==> config.mk <==
export PLATFORM = asap7
export DESIGN_NAME = pc_unit
export DESIGN_NICKNAME = d
export VERILOG_FILES = /design/src/rtl/pc_unit.sv
export SDC_FILE = /design/constraint.sdc
export NUM_CORES = 1
export LEC_CHECK = 0
export BUFFER_PORTS_ARGS = -buffer_cell BUFx2_ASAP7_75t_R
export CAP_MARGIN = 20
export CELL_PAD_IN_SITES_DETAIL_PLACEMENT = 0
export CELL_PAD_IN_SITES_GLOBAL_PLACEMENT = 1
export CORE_UTILIZATION = 46
export CORNER = TC
export DETAILED_ROUTE_END_ITERATION = 12
export PLACE_DENSITY = 0.83
export SLEW_MARGIN = 20
export SYNTH_ARGS = -nofsm -noshare
export SYNTH_HDL_FRONTEND = slang
export SYNTH_SLANG_ARGS = --single-unit
==> constraint.sdc <==
# times in ps, capacitances in fF
create_clock -name clock -period 410 [get_ports clock]
set_input_delay 41 -clock clock [delete_from_list [all_inputs] [get_ports clock]]
set_output_delay 41 -clock clock [all_outputs]
set_load 1 [all_outputs]
==> src/rtl/pc_unit.sv <==
// Program counter with trap/EPC handling and a circular return-address stack.
// Redirect targets are alignment-checked; a misaligned target diverts to TRAP_VECTOR.
module pc_unit #(
  parameter int unsigned      WIDTH        = 32,
  parameter int unsigned      STEP         = 4,
  parameter logic [WIDTH-1:0] RESET_VECTOR = '0,
  parameter logic [WIDTH-1:0] TRAP_VECTOR  = WIDTH'('h80),
  parameter int unsigned      RAS_DEPTH    = 4
) (
  input  logic             clock,
  input  logic             reset,
  input  logic             stall,
  input  logic             branch_taken,
  input  logic [WIDTH-1:0] branch_target,
  input  logic             jump,
  input  logic             call,
  input  logic [WIDTH-1:0] jump_target,
  input  logic             ret,
  input  logic             trap,
  input  logic             trap_return,
  output logic [WIDTH-1:0] pc,
  output logic [WIDTH-1:0] pc_plus,
  output logic [WIDTH-1:0] epc,
  output logic             ras_empty,
  output logic             ras_full,
  output logic             misaligned,
  output logic             ras_underflow
);

  localparam int unsigned      PtrW      = $clog2(RAS_DEPTH);
  localparam int unsigned      CntW      = PtrW + 1;
  localparam logic [WIDTH-1:0] StepW     = WIDTH'(STEP);
  localparam logic [WIDTH-1:0] AlignMask = WIDTH'(STEP - 1);
  localparam logic [CntW-1:0]  CntFull   = CntW'(RAS_DEPTH);

  logic [WIDTH-1:0] pc_q, pc_d;
  logic [WIDTH-1:0] epc_q, epc_d;
  logic [WIDTH-1:0] ras_q [RAS_DEPTH];
  logic [PtrW-1:0]  sp_q, sp_d;
  logic [CntW-1:0]  cnt_q, cnt_d;
  logic             mis_q, mis_d;
  logic             uf_q, uf_d;
  logic             do_push, do_pop, redirect;
  logic [WIDTH-1:0] tgt;
  logic [WIDTH-1:0] ras_top;

  function automatic logic is_misaligned(input logic [WIDTH-1:0] addr);
    return (addr & AlignMask) != '0;
  endfunction

  // sp_q points at the next free slot; a push when full lands on the oldest entry.
  assign ras_top = ras_q[sp_q - PtrW'(1)];
  assign pc_plus = pc_q + StepW;

  always_comb begin
    pc_d     = pc_plus;
    epc_d    = epc_q;
    mis_d    = 1'b0;
    uf_d     = uf_q;
    do_push  = 1'b0;
    do_pop   = 1'b0;
    redirect = 1'b0;
    tgt      = '0;
    if (trap) begin
      pc_d  = TRAP_VECTOR;
      epc_d = pc_q;
    end else if (trap_return) begin
      pc_d = epc_q;
    end else if (stall) begin
      pc_d = pc_q;
    end else if (ret) begin
      if (cnt_q != '0) begin
        redirect = 1'b1;
        tgt      = ras_top;
        do_pop   = 1'b1;
      end else begin
        uf_d = 1'b1;
      end
    end else if (call || jump) begin
      redirect = 1'b1;
      tgt      = jump_target;
      do_push  = call;
    end else if (branch_taken) begin
      redirect = 1'b1;
      tgt      = branch_target;
    end

    if (redirect) begin
      if (is_misaligned(tgt)) begin
        pc_d    = TRAP_VECTOR;
        epc_d   = pc_q;
        mis_d   = 1'b1;
        do_push = 1'b0;
        do_pop  = 1'b0;
      end else begin
        pc_d = tgt;
      end
    end
  end

  always_comb begin
    sp_d  = sp_q;
    cnt_d = cnt_q;
    if (do_push) begin
      sp_d  = sp_q + PtrW'(1);
      cnt_d = (cnt_q == CntFull) ? cnt_q : cnt_q + CntW'(1);
    end else if (do_pop) begin
      sp_d  = sp_q - PtrW'(1);
      cnt_d = cnt_q - CntW'(1);
    end
  end

  always_ff @(posedge clock or posedge reset) begin
    if (reset) begin
      pc_q  <= RESET_VECTOR;
      epc_q <= '0;
      sp_q  <= '0;
      cnt_q <= '0;
      mis_q <= 1'b0;
      uf_q  <= 1'b0;
    end else begin
      pc_q  <= pc_d;
      epc_q <= epc_d;
      sp_q  <= sp_d;
      cnt_q <= cnt_d;
      mis_q <= mis_d;
      uf_q  <= uf_d;
    end
  end

  // Entry storage needs no reset: the count gates every read.
  always_ff @(posedge clock) begin
    if (do_push) begin
      ras_q[sp_q] <= pc_plus;
    end
  end

  assign pc            = pc_q;
  assign epc           = epc_q;
  assign ras_empty     = (cnt_q == '0);
  assign ras_full      = (cnt_q == CntFull);
  assign misaligned    = mis_q;
  assign ras_underflow = uf_q;

endmodule

==> results.md <==
- Outcome: finished, violations left
- Failing checks: negative setup slack
- P&R area growth vs syn: 17.56%
- Routed vias: 12780
- CP Data Required Time: around 370 ps
- Sequential share of the synthesized area: about 40%
- CP max FO: 4
- Antenna Cells: 0
- Die width: just over 20 um
- Routed M2 length: about 1.5 mm
- CTS tree: built
- Row count: a little under 70
- Vias per inst: 7.649
- Fraction of the cycle the final worst path needs: 108.8%
- Seq pwr share: about 39%
- Reg clk slew, reported paths: around 20 ps
- Clk pwr share: 19.8%
- Starting DRC count in detailed routing: 320
- Worst Skew: between 7 and 8 ps
- Multi-input logic area: around 84 um2
- Final WS setup: -36.06 ps
- Synth area leaders: DFFHQNx1 (23%), DFFASRHQNx1 (17%), OA21x2 (13%), NAND2x1 (13%), AO21x1 (5.1%)
- Internal Power: between 1.5 and 2 mW
- Root buffer cell: BUFx4
- CP Capture Type: primary output
- Final ANT Viol Nets: 0
- LEAKAGE: between 150 and 200 nW
- CP startpoint kind: flop
- Num CTS Buffers: 17
- Post-synth design cell area: 161.0 um2
- Synth async-reset ratio: 35.68%
- Filler instances: roughly 1900
- Achievable Freq: 2242 MHz
- Register bit total from synthesis: about 200
- Cell with the most instances after synthesis: NAND2x1
- Gr usage total: approximately an eighth
- Register area: ~64 um2
- Crit path DAT: 405 ps
- Slowest stage cell, crit path: DFFASRHQNx1
- VDD IR-drop max: ~5.5 mV
- M4 Track Usage GR: around 4%
- Max Cap Viol: 0
- Critical Path Max Stage Delay: approximately 70 ps
- Pwr Density: ~14000 nW/um2
- Synth top area share: between 20 and 25%
- RSZ-0062 raised after global routing: true
- Core area: between 300 and 400 um2
- Minimum clock period: approximately 450 ps
- Share of cells above drive strength 1: between 40% and 50%
- Combinational Power Share: between 40% and 50%
- M2 usage: a little over a quarter
- Synth cell count leaders: NAND2x1 (233), OA21x2 (211), INVx1 (135)
- Final #Nets: 1593
- Largest net degree at the start of global routing: 75
- Switching portion of total power: 32.62%
- Setup Crit Path Kind: flop to primary output
- Busiest grt layer: M2
- CP dominant cell by count: OR5x1
- Psw: approximately 0.84 mW
- H-tree Lvls: 4
- Slew @ Worst Pin: between 150 and 200 ps
- Die height: ~21 um
- Post-Syn Area per Cell: between 0.1 and 0.15 um2
- Slew HR: approximately two fifths
- Global-route M3 utilization: around 25%
- Io pins: about 170
- M4 routed WL: 493 um
- DR pass1 iterations: 4
- Dominant cell type by area after synthesis: DFFHQNx1
- Initial core utilization: a little under half
- Port Buf Inserts: about 170
- Full die area: between 400 and 500 um2
- Final hold vios: 0
- First-pass GRT wire length: about 6.3 mm
- Power Total: 2.579 mW
- Main synth FF type: DFFHQNx1
- Overflow after GRT: 0
- Synth cell types: 37
- Vias in the first global route: around 11000
- Clk Latency, worst-skew pair: 91 ps
- DRT Wirelength: about 4.3 mm
- Drt drc: 0
- M3 Routed Length: between 2 and 2.5 mm
- CTS sink cnt: around 200
- Final Max Slew Viols: 0
- Final Setup Violations: 18
- Mapped Cells: approximately 1300
- Clk buf depth: 2
- Yosys Warn Count: 1
- Min-Delay Path Class: input pin to async pin
- Util after Layout: between 50 and 60%
- HPWL after DPL: ~3 mm
- Routability Congestion: 0.6007
- Routed len/inst: 2.555 um
- Worst-path cell chain: OR5x1 > OR5x1 > OR2x6 > OR4x1 > XNOR2x2 > BUFx3
-- state kept, by name, summed over array words and instances, names as in the netlist --
signal         count
sp_q               2
pc                32
cnt_q              3
epc               32
ras_q            128
ras_underflow      1
misaligned         1
-- timing repair --
action,in CTS,in global routing
endpoints found under the setup margin,21,22
pin swaps,31,24
hold buffers,2,1
setup buffers,28,13
hold endpoints to repair,72,18
gates resized for setup,37,3
-- final timing paths --
kind                                            from                   endpoint  slack (ps)  cells after the start
min reg2reg                ras_underflow$_DFFE_PP0P_  ras_underflow$_DFFE_PP0P_          56                      1
max in group asynchronous                      reset          pc[5]$_DFFE_PP0P_         328                      5
min                                            reset          epc[27]$_DFF_PP0_           3                      5
max reg2reg                     cnt_q[1]$_DFFE_PP0P_          pc[3]$_DFFE_PP0P_          24                      8
min in group clock                              trap         pc[31]$_DFFE_PP0P_          12                      4
max                               pc[12]$_DFFE_PP0P_                pc_plus[31]         -36                      6
-- critical path: cells and delay by family, from the launching register on --
kind,cells,cell delay [ps]
XOR/XNOR,1,35
buffers and inverters,1,19
flip-flops,1,70
AND/OR/NAND/NOR,4,190
-- area by class of cell --
class	instances	share of cell area (%)
well taps	138	2.126
repair buffers	266	11.57
multi-input cells	830	44.29
inverters	135	3.127
clock buffers	24	2.765
tie cells	71	1.640
clock inverters	8	0.5545
flip-flops and latches	199	33.93
-- power by group through the flow --
stage	clock, mW	combinational (mW)	sequential [mW]
5_1_grt	0.527	1.10	1.02
3_5_place_dp	0	1.03	1.03
3_3_place_gp	0	1.02	1.03
6_report	0.510	1.06	1.01
2_1_floorplan	0	0.876	1.02
4_1_cts	0.510	1.05	1.01
-- cell families (layout without fill, tap and decap cells) --
logic type / after synthesis / in the layout / share of synthesized area [%]
buf+inv: 237 / 433 / 8.357
xor+xnor: 27 / 27 / 2.698
flops: 199 / 199 / 39.89
compound gates: 423 / 423 / 27.81
other cells: 1 / 71 / 0.02716
simple gates: 380 / 380 / 21.21
-- cells in the final DEF (no fill, tap or decap), types with 2 or more instances in the layout --
master	n
AND2x2	27
AND2x4	3
AND3x1	38
AO21x1	93
AO221x1	16
AO32x1	13
AOI21x1	4
AOI221x1	2
AOI22x1	4
BUFx10	18
BUFx2	156
BUFx24	3
BUFx3	97
BUFx6f	15
DFFASRHQNx1	71
DFFHQNx1	128
INVx1	134
INVx5	4
INVx6	2
NAND2x1	233
NAND3x1	2
NOR2x1	5
NOR2x2	6
NOR3x1	3
OA211x2	63
OA21x2	211
OA22x2	5
OA31x2	2
OAI21x1	4
OAI22x1	2
OR2x2	10
OR3x1	30
OR4x1	11
OR5x1	9
TIEHIx1	71
XNOR2x2	25
-- per-layer routing --
layer  up-vias  share of wire, %
M1        4701                 -
M2        7119                36
M3         862                51
M4          99                12
M5           0               2.2
M6           0                 0
M7           -                 0
-- stage by stage --
| step | setup TNS [ps] | instance area (um2) | hold WS, ps | std cells | worst slack (ps) |
|---|---|---|---|---|---|
| 5_1_grt | -583.5 | 189.3 | 7.087 | 1671 | -45.89 |
| 6_report | -371.2 | 189.3 | 3.224 | 1671 | -36.06 |
| 3_5_place_dp | 0 | 177.9 | 55.53 | 1595 | 34.89 |
| 4_1_cts | -378.7 | 188.0 | 0.5503 | 1657 | -39.26 |
| 3_3_place_gp | 0 | 177.9 | 56.26 | 1595 | 35.95 |
| 2_1_floorplan | 0 | 164.1 | 53.69 | 1337 | 59.38 |
(Power assumes the default switching activity.)
